[src/rtl/alu_pkg.sv]
// Shared definitions for the ALU issue path: opcodes, funct fields, ALU codes
// and the combinational RV32I OP/OP-IMM decoder.
package alu_pkg;

  localparam int unsigned XLEN           = 32;
  localparam int unsigned ALUCTRL_WIDTH  = 4;
  localparam int unsigned REG_ADDR_WIDTH = 5;

  localparam logic [6:0] OPCODE_OP     = 7'b0110011;
  localparam logic [6:0] OPCODE_OP_IMM = 7'b0010011;

  localparam logic [2:0] F3_ADD_SUB = 3'b000;
  localparam logic [2:0] F3_SLL     = 3'b001;
  localparam logic [2:0] F3_SLT     = 3'b010;
  localparam logic [2:0] F3_SLTU    = 3'b011;
  localparam logic [2:0] F3_XOR     = 3'b100;
  localparam logic [2:0] F3_SRL_SRA = 3'b101;
  localparam logic [2:0] F3_OR      = 3'b110;
  localparam logic [2:0] F3_AND     = 3'b111;

  localparam logic [6:0] F7_BASE = 7'b0000000;
  localparam logic [6:0] F7_ALT  = 7'b0100000;

  localparam logic [ALUCTRL_WIDTH-1:0] ALU_ADD  = 4'b0000;
  localparam logic [ALUCTRL_WIDTH-1:0] ALU_SUB  = 4'b1000;
  localparam logic [ALUCTRL_WIDTH-1:0] ALU_SLL  = 4'b0001;
  localparam logic [ALUCTRL_WIDTH-1:0] ALU_SLT  = 4'b0010;
  localparam logic [ALUCTRL_WIDTH-1:0] ALU_SLTU = 4'b0011;
  localparam logic [ALUCTRL_WIDTH-1:0] ALU_XOR  = 4'b0100;
  localparam logic [ALUCTRL_WIDTH-1:0] ALU_SRL  = 4'b0101;
  localparam logic [ALUCTRL_WIDTH-1:0] ALU_SRA  = 4'b1101;
  localparam logic [ALUCTRL_WIDTH-1:0] ALU_OR   = 4'b0110;
  localparam logic [ALUCTRL_WIDTH-1:0] ALU_AND  = 4'b0111;

  // Beat carried from issue to the ALU; field order gives {illegal, rd, aluctrl, b, a}.
  typedef struct packed {
    logic                      illegal;
    logic [REG_ADDR_WIDTH-1:0] rd;
    logic [ALUCTRL_WIDTH-1:0]  aluctrl;
    logic [XLEN-1:0]           b;
    logic [XLEN-1:0]           a;
  } issue_payload_t;

  function automatic logic [ALUCTRL_WIDTH-1:0] alu_code(input logic [2:0] funct3,
                                                        input logic       alt);
    logic [ALUCTRL_WIDTH-1:0] code;
    case (funct3)
      F3_ADD_SUB: code = alt ? ALU_SUB : ALU_ADD;
      F3_SLL:     code = ALU_SLL;
      F3_SLT:     code = ALU_SLT;
      F3_SLTU:    code = ALU_SLTU;
      F3_XOR:     code = ALU_XOR;
      F3_SRL_SRA: code = alt ? ALU_SRA : ALU_SRL;
      F3_OR:      code = ALU_OR;
      F3_AND:     code = ALU_AND;
      default:    code = ALU_ADD;
    endcase
    return code;
  endfunction

  // Illegal beats keep operand A but zero everything else so the ALU sees a harmless ADD.
  function automatic issue_payload_t decode_inst(input logic [31:0]     inst,
                                                 input logic [XLEN-1:0] rs1_data,
                                                 input logic [XLEN-1:0] rs2_data);
    issue_payload_t           p;
    logic [6:0]               opcode;
    logic [2:0]               funct3;
    logic [6:0]               funct7;
    logic                     legal;
    logic [ALUCTRL_WIDTH-1:0] ctrl;
    logic [XLEN-1:0]          b;

    opcode = inst[6:0];
    funct3 = inst[14:12];
    funct7 = inst[31:25];
    legal  = 1'b0;
    ctrl   = ALU_ADD;
    b      = '0;

    case (opcode)
      OPCODE_OP: begin
        b    = rs2_data;
        ctrl = alu_code(funct3, funct7[5]);
        if (funct7 == F7_BASE) begin
          legal = 1'b1;
        end else if (funct7 == F7_ALT) begin
          legal = (funct3 == F3_ADD_SUB) || (funct3 == F3_SRL_SRA);
        end
      end
      OPCODE_OP_IMM: begin
        case (funct3)
          F3_SLL: begin
            b     = XLEN'(inst[24:20]);
            ctrl  = ALU_SLL;
            legal = (funct7 == F7_BASE);
          end
          F3_SRL_SRA: begin
            b     = XLEN'(inst[24:20]);
            ctrl  = alu_code(funct3, funct7[5]);
            legal = (funct7 == F7_BASE) || (funct7 == F7_ALT);
          end
          default: begin
            b     = XLEN'($signed(inst[31:20]));
            ctrl  = alu_code(funct3, 1'b0);
            legal = 1'b1;
          end
        endcase
      end
      default: legal = 1'b0;
    endcase

    p.a = rs1_data;
    if (legal) begin
      p.illegal = 1'b0;
      p.rd      = inst[11:7];
      p.aluctrl = ctrl;
      p.b       = b;
    end else begin
      p.illegal = 1'b1;
      p.rd      = '0;
      p.aluctrl = ALU_ADD;
      p.b       = '0;
    end
    return p;
  endfunction

endpackage

[src/rtl/skid_buffer.sv]
// Two-entry valid/ready register stage: full throughput with a registered
// in_ready_o, so downstream ready never reaches upstream combinationally.
module skid_buffer #(
  parameter int unsigned WIDTH = 8
) (
  input  logic             clk,
  input  logic             rst_n,
  input  logic             flush_i,
  input  logic [WIDTH-1:0] in_data_i,
  input  logic             in_valid_i,
  output logic             in_ready_o,
  output logic [WIDTH-1:0] out_data_o,
  output logic             out_valid_o,
  input  logic             out_ready_i
);

  logic             main_valid_q, main_valid_d;
  logic             skid_valid_q, skid_valid_d;
  logic             in_ready_q, in_ready_d;
  logic [WIDTH-1:0] main_data_q, main_data_d;
  logic [WIDTH-1:0] skid_data_q, skid_data_d;
  logic             accept_c;
  logic             drain_c;

  // Main refills from skid first so beats stay in order; skid only fills when main is stuck.
  always_comb begin
    main_valid_d = main_valid_q;
    skid_valid_d = skid_valid_q;
    main_data_d  = main_data_q;
    skid_data_d  = skid_data_q;
    accept_c     = in_valid_i && in_ready_q;
    drain_c      = main_valid_q && out_ready_i;

    if (flush_i) begin
      main_valid_d = 1'b0;
      skid_valid_d = 1'b0;
    end else if (!main_valid_q || drain_c) begin
      if (skid_valid_q) begin
        main_valid_d = 1'b1;
        main_data_d  = skid_data_q;
        skid_valid_d = 1'b0;
      end else if (accept_c) begin
        main_valid_d = 1'b1;
        main_data_d  = in_data_i;
      end else begin
        main_valid_d = 1'b0;
      end
    end else if (accept_c) begin
      skid_valid_d = 1'b1;
      skid_data_d  = in_data_i;
    end

    in_ready_d = !skid_valid_d;
  end

  always_ff @(posedge clk or negedge rst_n) begin
    if (!rst_n) begin
      main_valid_q <= 1'b0;
      skid_valid_q <= 1'b0;
      in_ready_q   <= 1'b1;
      main_data_q  <= '0;
      skid_data_q  <= '0;
    end else begin
      main_valid_q <= main_valid_d;
      skid_valid_q <= skid_valid_d;
      in_ready_q   <= in_ready_d;
      main_data_q  <= main_data_d;
      skid_data_q  <= skid_data_d;
    end
  end

  assign in_ready_o  = in_ready_q;
  assign out_valid_o = main_valid_q;
  assign out_data_o  = main_data_q;

endmodule

[src/rtl/alu_issue.sv]
// ALU issue stage: decodes RV32I OP/OP-IMM beats into ALU operands and control,
// registered behind a skid buffer.
module alu_issue #(
  parameter int unsigned XLEN          = 32,
  parameter int unsigned ALUCTRL_WIDTH = 4
) (
  input  logic                     clk,
  input  logic                     rst_n,
  input  logic [31:0]              inst_i,
  input  logic [XLEN-1:0]          rs1_data_i,
  input  logic [XLEN-1:0]          rs2_data_i,
  input  logic                     in_valid_i,
  output logic                     in_ready_o,
  input  logic                     flush_i,
  output logic [XLEN-1:0]          alu_a_o,
  output logic [XLEN-1:0]          alu_b_o,
  output logic [ALUCTRL_WIDTH-1:0] aluctrl_o,
  output logic [4:0]               rd_o,
  output logic                     illegal_o,
  output logic                     out_valid_o,
  input  logic                     out_ready_i
);

  import alu_pkg::*;

  localparam int unsigned PAYLOAD_WIDTH = $bits(issue_payload_t);

  issue_payload_t in_payload_c;
  issue_payload_t out_payload;

  always_comb begin
    in_payload_c = decode_inst(inst_i, rs1_data_i, rs2_data_i);
  end

  skid_buffer #(
    .WIDTH(PAYLOAD_WIDTH)
  ) u_skid (
    .clk        (clk),
    .rst_n      (rst_n),
    .flush_i    (flush_i),
    .in_data_i  (in_payload_c),
    .in_valid_i (in_valid_i),
    .in_ready_o (in_ready_o),
    .out_data_o (out_payload),
    .out_valid_o(out_valid_o),
    .out_ready_i(out_ready_i)
  );

  assign alu_a_o   = out_payload.a;
  assign alu_b_o   = out_payload.b;
  assign aluctrl_o = out_payload.aluctrl;
  assign rd_o      = out_payload.rd;
  assign illegal_o = out_payload.illegal;

endmodule

[config.mk]
export PLATFORM = ihp-sg13g2
export DESIGN_NAME = alu_issue
export DESIGN_NICKNAME = d
export VERILOG_FILES = /design/src/rtl/alu_pkg.sv /design/src/rtl/skid_buffer.sv /design/src/rtl/alu_issue.sv
export SDC_FILE = /design/constraint.sdc
export NUM_CORES = 1
export LEC_CHECK = 0
export BUFFER_PORTS_ARGS = -buffer_cell sg13g2_buf_2
export CORE_UTILIZATION = 35
export CTS_CLUSTER_DIAMETER = 50
export CTS_CLUSTER_SIZE = 4
export DETAILED_ROUTE_END_ITERATION = 10
export PLACE_DENSITY_LB_ADDON = 0.12
export SLEW_MARGIN = 20
export SYNTH_ARGS = -nofsm -noshare
export SYNTH_HDL_FRONTEND = slang
export SYNTH_HIERARCHICAL = 1
export SYNTH_SLANG_ARGS = --single-unit
[constraint.sdc]
create_clock -name clk -period 1.5 [get_ports clk]
set_input_delay 0.15 -clock clk [delete_from_list [all_inputs] [get_ports clk]]
set_output_delay 0.15 -clock clk [all_outputs]
set_load 0.03 [all_outputs]
==> impl_results.md, run 1 <==
* Outcome: complete, but fails checks
* Failing checks: fanout limit
* Final HPWL DP at 21340 um
* Xor-xnor portion of the synthesized cell area at 0%
* GR Util All Layers at 6.900%
* Cell count of the worst hold path at 3
* Metal2 Use GR at 16.32%
* Clock Tree Buf Depth at 3
* I/O Buffers at 171
* Critical Path AT at 1520 ps
* Remaining global-route overflow at 0
* Post-synthesis mux area share at 30.60%
* H-tree depth at 5
* Crit-path max FO at 8
* Ranking of synthesized cells by area: dfrbpq_1, mux2_1, a221oi_1, buf_16, buf_8
* Number of fill cells at 2173
* Type of origin of the critical path: register
* Final ANT Viol Nets at 0
* Root buffer cell: buf_8
* Ant. Diodes at 0
* Die height at between 200 and 250 um
* Leakage at approximately 1.4 uW
* Most common cell in the netlist: mux2_1
* Row count at between 50 and 60
* Clock period minus worst slack at 1269 ps
* Vias per std cell at 6.038
* RSZ-0062 raised after global routing: no
* Max-cap viol count at 0
* Simple-gate share of the synthesized area at 4.988%
* Synth Area per Inst at 25.49 um^2
* Post-synthesis cell count at 528
* Hold/Removal Path Class: in -> reg
* Reg2Reg Setup Slack at about 230 ps
* Layout area overhead at 27.92%
* Initial antenna violation count at 0
* Final worst path period share at 84.58%
* R2R depth at 5
* Yosys top cell by area: dfrbpq_1
* Layout Nets at 944
* Wire length per cell at 32.61 um
* Global routing usage on Metal3 at 11.72%
* Max Fclk at 0.7882 GHz
* PD cells at 679.1 mW/mm^2
* Synth unique cells at 28
* Vias at 5132
* Register area share after synthesis at 54.96%
* WP data required at about 1800 ps
* Resized cells post-CTS at 0
* Post-Route WL at 27720 um
* Reg2Reg Launch Point: u_skid/skid_valid_q
* Post-route setup TNS at 0 ps
* Residual DRC at 0
* Initial core utilization at 35.65%
* Total CTS buffers at between 40 and 50
* DIE AREA at about 0.053 mm^2
* Slew headroom at 89.35%
* Largest family of logic cells by synthesized area: multiplexers
* Post-synth top cells: mux2_1, dfrbpq_1, nand2_1
* Maximum vdd drop at 0.01010 V
* DRT iter0 DRCs at 291
* Tap Cells at 0
* Final setup fails at 0
* Syn. warnings at 4
* GP Congestion at 0.5310
* Vias in the first global route at 5900
* Final Hold Fails at 0
* Slew Viols, Final at 0
* Syn nets at 629
* Core area at 0.03775 mm^2
* Largest net degree at the start of global routing at 17
* Clock insertion delay at the later pin of the skew report at 370 ps
* CTS Sinks at 151
* Metal4 routed WL at 276 um
* Worst Hold Path EP: u_skid/in_ready_o
* Synthesized area at roughly 0.013 mm^2
* Final Core Density at between 40% and 50%
* Drt first pass iters at 4
* Die Span X at around 230 um
* Pins over their fanout limit at 1
* Reg2reg end: u_skid/out_data_o[49]
* Post-synthesis compound-gate area fraction at about 3.2%
* I/O pins at 177
* HP Start: out_ready_i
* CTS tree: done
* First-pass GRT wire length at 42450 um
* Synth top area share at 54.96%
* Number of synthesized register bits at 151
* Routed wl Metal3 at roughly 13000 um
* Metal4 Usage GRT at 0%
* Skew final at 3.408 ps
* Clock transition at the registers of the reported paths at 30 ps
* Most used DFF post-synth: dfrbpq_1
* Crit. End Element: register
* Layout cell share with drive strength beyond 1 at 29.06%
* Most Crowded Layer GR: Metal2
* Critical path type: reg -> reg
* DRT Metal2 WL at ~14000 um
* Slew @ Worst Pin at roughly 270 ps
## placed cells by master (no fill, tap or decap), types with 4 or more instances in the layout
cell type	synthesis	final
buf_16	7	16
and3_1	13	13
inv_1	4	13
nand2_1	26	26
buf_2	11	180
buf_4	2	5
a221oi_1	25	25
o21ai_1	4	4
buf_1	10	81
mux2_1	227	227
dlygate4sd3_1	0	33
buf_8	12	41
and2_1	4	4
nor2_1	6	6
dfrbpq_1	151	151
## layout make-up
cell class / count / area [um^2] / share of cell area, %
sequential: 151 / 7397 / 42.97
multi-input combinational: 329 / 5216 / 30.30
timing repair buffer: 307 / 3021 / 17.55
clock buffer: 49 / 1504 / 8.736
clock inverter: 9 / 48.99 / 0.2845
inverter: 5 / 29.03 / 0.1686
## layer usage
layer | vias to the layer above | part of all wire, %
Metal2 | 2392 | 52
Metal3 | 50 | 47
Metal1 | 2690 | -
Metal4 | 0 | 1.0
Metal5 | - | 0
## kinds of logic (layout without fill, tap and decap cells)
family / count (synthesis) / after routing
mux: 227 / 227
flops: 151 / 151
compound gates: 32 / 32
simple gates: 70 / 70
buf+inv: 48 / 370
## where the power goes
| group | switching [uW] | internal (uW) |
|---|---|---|
| sequential | 131 | 5950 |
| clock | 1410 | 3180 |
| combinational | 476 | 547 |
## critical path, stage by stage (launching register included)
cell,delay (ps)
dfrbpq_1,260
inv_2,50
a221oi_1,230
buf_8,160
buf_1,230
mux2_1,210
## per-stage QoR
stage | hold WS (ps) | std cells | setup WS [ps] | total power, uW | instance area [um^2]
finish | 30.19 | 850 | 231.3 | 11690 | 17220
global route | 16.90 | 850 | 147.7 | 12050 | 17220
CTS | 12.93 | 850 | 218.4 | 11780 | 17220
detailed placement | 297.0 | 759 | 58.26 | 7111 | 15120
global placement | 291.9 | 759 | 55.11 | 7095 | 15120
floorplan | 202.7 | 528 | 274.2 | 6722 | 13460
## registers in the layout, summed over array words and instances, names as in the netlist
signal	cells
u_skid/out_valid_o	1
u_skid/out_data_o	74
u_skid/skid_data_q	74
u_skid/in_ready_o	1
u_skid/skid_valid_q	1
## worst max-delay path by stage
stage                              startpoint                     to  depth (start not counted)  slack, ps
final                     u_skid/skid_valid_q  u_skid/out_data_o[49]                          5        230
after global routing        u_skid/in_ready_o  u_skid/out_data_o[50]                          5        150
after CTS                 u_skid/skid_valid_q   u_skid/out_data_o[6]                          4        220
after detailed placement           inst_i[29]  u_skid/out_data_o[49]                          8         60
after global placement             inst_i[29]  u_skid/out_data_o[45]                          8         60
after floorplan                     inst_i[5]  u_skid/out_data_o[44]                          8        270
## what timing repair did
| action | in CTS | in global routing |
|---|---|---|
| setup buffers | 0 | 0 |
| setup endpoints to repair | 0 | 0 |
| hold buffers | 33 | 0 |
| hold endpoints to repair | 35 | 0 |
No activity file was read; power rests on OpenSTA's default activity.
==> run 2, diff against run 1 <==
- clock period: 1.5 -> 1.15 ns (I/O delays scaled with it)
==> impl_results.md, run 2 (synthesis gave the netlist of run 1 again) <==
* Outcome: complete, but fails checks
* Failing checks: fanout limit, setup timing
* Slew @ Worst Pin at 258.7 ps (-8.188 ps)
* Reg2reg end: u_skid/out_data_o[41]
* R2R depth at 6 (+1)
* Clock Tree Buf Depth at 3 (unchanged)
* RSZ-0062 raised after global routing: yes
* Worst Hold Path EP: u_skid/skid_data_q[45]
* GR Util All Layers at 7.453% (+0.55 points)
* WP data required at 1390 ps (-360 ps)
* Placed Instances at 821 (+8.2%)
* Largest net degree at the start of global routing at 17 (unchanged)
* Leakage at 1.363 uW (-3.7%)
* Final Hold Fails at 0 (unchanged)
* Sw frac at 17.33% (+0.092 points)
* Sequential fraction of design power at 51.4% (-0.6 points)
* Vias per std cell at 5.815 (-3.7%)
* Cell count of the worst hold path at 4 (+1)
* CTS tree: done
* GP Congestion at 0.5411 (+1.9%)
* Type of origin of the critical path: register
* Design area at 0.01867 mm^2 (+8.5%)
* Clock Power Share at 38.8% (-0.4 points)
* Final worst path period share at 102.7% (+18 points)
* Clock insertion delay at the later pin of the skew report at 380 ps (about the same)
* Post-Route WL at 29950 um (+8.1%)
* Tap Cells at 0 (unchanged)
* Final setup fails at 27 (+27)
* Crit. End Element: register
* Initial core utilization at 35.65% (unchanged)
* Root buffer cell: buf_8
* Most frequent cells in the layout: mux2_1, buf_2, dfrbpq_1
* Power Internal at 12760 uW (+32%)
* Die Span X at 231.1 um (unchanged)
* Clock period minus worst slack at 1181 ps (-87.32 ps)
* Wire length per cell at 32.00 um (-1.9%)
* Skew final at 22.55 ps (+19.14 ps)
* Die height at 231.1 um (unchanged)
* Crit-path max FO at 7 (-1)
* Max-cap viol count at 0 (unchanged)
* First-pass GRT wire length at 45820 um (+7.9%)
* Number of fill cells at 2089 (-3.9%)
* Clock transition at the registers of the reported paths at 30 ps (about the same)
* Placement Cell Area at 0.01596 mm^2 (+5.5%)
* Core area at 0.03775 mm^2 (unchanged)
* Combinational fraction of design power at 9.8% (+1.1 points)
* P_sw at 2675 uW (+33%)
* Most common cell after layout, fill and taps aside: mux2_1
* Total CTS buffers at 49 (unchanged)
* DIE AREA at 0.05341 mm^2 (unchanged)
* I/O Buffers at 171 (unchanged)
* Post-route setup TNS at -518.4 ps (-518.4 ps)
* Residual DRC at 0 (unchanged)
* Reg2Reg Launch Point: u_skid/in_ready_o
* Vias at 5443 (+6.1%)
* I/O pins at 177 (unchanged)
* Maximum vdd drop at 0.01969 V (+95%)
* Fin worst setup slack at -31.42 ps (-262.7 ps)
* DRT iter0 DRCs at 248 (-15%)
* Final ANT Viol Nets at 0 (unchanged)
* Row count at 51 (unchanged)
* Critical path type: reg -> reg
* Pins over their fanout limit at 1 (unchanged)
* CTS Sinks at 151 (unchanged)
* Slew headroom at 89.68% (+0.33 points)
* Critical Path AT at 1430 ps (-90 ps)
* Fin cells at 936 (+10%)
* H-tree depth at 5 (unchanged)
* Reg2Reg Setup Slack at -30 ps (-260 ps)
* Final HPWL DP at 23040 um (+8.0%)
* Remaining global-route overflow at 0 (unchanged)
* Ant. Diodes at 0 (unchanged)
* Max Fclk at 0.8464 GHz (+7.4%)
* Drt first pass iters at 4 (unchanged)
* Final Core Density at 49.46% (+3.9 points)
* Initial antenna violation count at 0 (unchanged)
* Layout cell share with drive strength beyond 1 at 31.84% (+2.8 points)
* PD cells at 826.7 mW/mm^2 (+22%)
* Layout area overhead at 38.73%
* Hold/Removal Path Class: in -> reg
* Layout Nets at 1030 (+9.1%)
* Vias in the first global route at 6269 (+6.3%)
* Min Hold Slack at 73.81 ps (+43.62 ps)
* Slew Viols, Final at 0 (unchanged)
* HP Start: rs2_data_i[13]
## run 2: changes by cell type in the layout (fill, tap and decap cells not counted), sizes merged
cell,change
dlygate4sd3,+4
buf,+82
## run 2: stage by stage
| step | power (uW) | setup WS, ps |
|---|---|---|
| detailed placement | 9352 | -273.1 |
| finish | 15440 | -31.42 |
| global placement | 9326 | -277.0 |
| floorplan | 8771 | -36.37 |
| global route | 15960 | -161.9 |
| CTS | 15480 | -4.827 |
## run 2: metal layers
layer	track usage [%]	up-vias	part of all wire [%]	wire [um]
Metal5	0	-	0	0
Metal2	17.65	2520	52	15650
Metal4	0.04865	0	1.5	448
Metal3	12.61	50	46	13850
Metal1	-	2873	-	-
## run 2: timing repair
item,in CTS,in global routing
gates cloned,0,0
endpoints found under the setup margin,18,127
pin swaps,0,2
hold buffers,34,3
hold endpoints to repair,49,3
resized for setup,2,27
setup buffers,3,19
## run 2: power groups by stage
stage	registers [uW]	logic [uW]	clock network [uW]
detailed placement	8000	1360	0
finish	7940	1510	5990
global placement	7980	1350	0
CTS	7940	1450	6090
floorplan	8160	613	0
global route	7980	1620	6360
## run 2: final cells by class
cell class | instances | area (um^2) | area share, %
Timing Repair Buffer | 393 | 4474 | 23.96
Multi-Input combinational cell | 329 | 5216 | 27.94
Clock inverter | 9 | 48.99 | 0.2624
Inverter | 5 | 29.03 | 0.1555
Clock buffer | 49 | 1504 | 8.056
Sequential cell | 151 | 7399 | 39.63
## run 2: worst max-delay path: stages, from the launching register on
cell      delay (ps)
dfrbpq_1         170
nand2b_2         110
a221oi_1         220
buf_4            210
buf_16           100
buf_16            70
mux2_1           150
## run 2: worst max path at each step
stage,startpoint,endpoint,cells past startpoint
final,u_skid/in_ready_o,u_skid/out_data_o[41],6
after global routing,u_skid/in_ready_o,u_skid/out_data_o[41],6
after CTS,u_skid/in_ready_o,u_skid/out_data_o[57],6
after detailed placement,inst_i[5],u_skid/out_data_o[32],8
after global placement,inst_i[29],u_skid/out_data_o[50],8
after floorplan,inst_i[5],u_skid/out_data_o[44],8
==> run 3, diff against run 2 <==
- ABC_AREA: default -> 1
- clock period: 1.15 -> 1.29 ns (I/O delays scaled with it)
==> impl_results.md, run 3 <==
* Outcome: complete, but fails checks
* Failing checks: fanout limit
* Ant. Diodes at 0 (unchanged)
* Number of synthesized register bits at 151 (unchanged)
* Final ANT Viol Nets at 0 (unchanged)
* Most frequent cells in the layout: nand2_1, buf_2, buf_1
* RSZ-0062 raised after global routing: no
* Fin worst setup slack at 158.6 ps (+190.1 ps)
* Final setup fails at 0 (-100%)
* Final HPWL DP at 27850 um (+21%)
* Synth unique cells at 30 (+7.1%)
* DRT iter0 DRCs at 373 (+50%)
* GR Util All Layers at 8.193% (+0.74 points)
* Vias at 7569 (+39%)
* Clock transition at the registers of the reported paths at 30 ps (about the same)
* Layout cell share with drive strength beyond 1 at 23.19% (-8.7 points)
* WP data required at 1530 ps (+140 ps)
* Slew headroom at 90.23% (+0.54 points)
* Root buffer cell: buf_8
* Remaining global-route overflow at 0 (unchanged)
* Clock period minus worst slack at 1131 ps (-50.05 ps)
* Placement Cell Area at 0.01718 mm^2 (+7.7%)
* Skew final at 4.552 ps (-18.00 ps)
* Drt first pass iters at 4 (unchanged)
* Residual DRC at 0 (unchanged)
* Vias in the first global route at 8225 (+31%)
* First-pass GRT wire length at 55180 um (+20%)
* Initial core utilization at 35.47% (-0.18 points)
* CTS Sinks at 151 (unchanged)
* Total CTS buffers at 49 (unchanged)
* Clock insertion delay at the later pin of the skew report at 370 ps (about the same)
* Crit. End Element: register
* Critical Path AT at 1370 ps (-60 ps)
* Critical path type: reg -> reg
* Largest net degree at the start of global routing at 17 (unchanged)
* Hold/Removal Path Class: in -> reg
* Final worst path period share at 87.70% (-15 points)
* Synthesized area at 0.01487 mm^2 (+11%)
* Most common cell in the netlist: nand2_1
* CTS tree: done
* PD cells at 708.3 mW/mm^2 (-14%)
* Post-synth top cells: nand2_1, dfrbpq_1, nand3_1
* Leakage at 1.523 uW (+12%)
* Syn. warnings at 4 (unchanged)
* Slew Viols, Final at 0 (unchanged)
* Design area at 0.01926 mm^2 (+3.1%)
* Core area at 0.04193 mm^2 (+11%)
* Type of origin of the critical path: register
* Dpl ws at -168.9 ps (+104.2 ps)
* Pins over their fanout limit at 1 (unchanged)
* Final Hold Fails at 0 (unchanged)
* H-tree depth at 5 (unchanged)
* Layout area overhead at 29.47%
* Reg2Reg Setup Slack at 160 ps (+190 ps)
* Maximum vdd drop at 0.02082 V (+5.7%)
* Initial antenna violation count at 0 (unchanged)
* Die height at 241.2 um (+4.3%)
* Clock Tree Buf Depth at 3 (unchanged)
* Wire length per cell at 25.07 um (-22%)
* Most used DFF post-synth: dfrbpq_1
* Post-Route WL at 35570 um (+19%)
* GP Congestion at 0.5262 (-2.8%)
* Tap Cells at 0 (unchanged)
* Vias per std cell at 5.334 (-8.3%)
* Die Span X at 241.2 um (+4.3%)
* Ranking of synthesized cells by area: dfrbpq_1, nand2_1, nand3_1, buf_8, nand2_2
* Slew @ Worst Pin at 245.1 ps (-13.65 ps)
* Most common cell after layout, fill and taps aside: nand2_1
* Resized cells post-CTS at 0 (-2)
* I/O Buffers at 171 (unchanged)
* Synth Area per Inst at 14.54 um^2 (-43%)
* I/O pins at 177 (unchanged)
* Post-synthesis cell count at 1023 (+94%)
* Yosys top cell by area: dfrbpq_1
* Register area share after synthesis at 49.73% (-5.2 points)
* DIE AREA at 0.05815 mm^2 (+8.9%)
* Syn nets at 1124 (+79%)
* Max Fclk at 0.8839 GHz (+4.4%)
* Synth top area share at 49.73% (-5.2 points)
* Layout Nets at 1513 (+47%)
* Max-cap viol count at 0 (unchanged)
* Post-CTS setup buffer count at 0 (-3)
* Crit-path max FO at 8 (+1)
* Row count at 54 (+5.9%)
[run 3: cell count changes after synthesis, sizes merged, moves of 8 or more]
cell    previous run  this run
inv                5        15
a221oi            25         0
and3              13         0
nand2             26       558
nand3              3       150
a21oi              3        11
buf               42        72
nor2b              3        20
a22oi              0         8
nor2               6        27
mux2             227         0
[run 3: logic make-up (layout without fill, tap and decap cells)]
family,Yosys count,in the layout,share of synthesized area (%)
AND/OR/NAND/NOR,764,764,40.86
buffers and inverters,88,484,8.051
AO/OA/AOI/OAI,20,20,1.352
flip-flops,151,151,49.73
[run 3: repair_timing]
| item | in CTS | in global routing |
|---|---|---|
| hold buffers | 32 | 0 |
| hold endpoints to repair | 36 | 0 |
| endpoints found under the setup margin | 0 | 0 |
[run 3: final timing paths]
path	end	cells after the start	from
worst max-delay path	u_skid/skid_data_q[37]	7	u_skid/out_valid_o
worst min-delay path	u_skid/skid_data_q[70]	5	inst_i[9]
worst max register to register	u_skid/skid_data_q[37]	7	u_skid/out_valid_o
worst min register to register	u_skid/out_data_o[0]	2	u_skid/out_data_o[0]
max in group asynchronous	u_skid/out_data_o[29]	3	rst_n
min in group asynchronous	u_skid/skid_data_q[29]	2	rst_n
[run 3: final cells by class]
type                            instances  area (um^2)
Multi-Input combinational cell        784         6280
Clock inverter                          9        48.99
Timing Repair Buffer                  411         3917
Fill cell                            2651        22680
Sequential cell                       151         7397
Clock buffer                           49         1504
Inverter                               15        110.7
[run 3: worst max-delay path: stages (launching register included)]
cell and delay [ps]:
dfrbpq_1 200, inv_1 50, nor3_2 200, nand2_2 110, buf_2 150, buf_1 180
nand2_1 60, nand2_1 60
[run 3: power by group]
part | internal, uW | switching, uW
clock | 3690 | 1650
combinational | 488 | 707
sequential | 6950 | 152
total | 11100 | 2510
[run 3: routing by layer]
metal | vias up | track usage, % | wire length [um]
Metal5 | - | 0 | 4
Metal4 | 2 | 0 | 264
Metal3 | 81 | 13.71 | 16330
Metal2 | 3338 | 19.62 | 18970
Metal1 | 4148 | - | -
[run 3: stage by stage]
stage,power [uW],hold WS [ps],util (%),cells,TNS [ps]
after floorplan,7765,226.0,-,1023,0
after global placement,8300,274.8,40.97,1329,-6517
after detailed placement,8307,277.2,40.97,1329,-7818
after CTS,13750,41.24,45.92,1419,0
after global routing,14110,76.08,45.92,1419,0
final,13640,74.69,45.92,1419,0
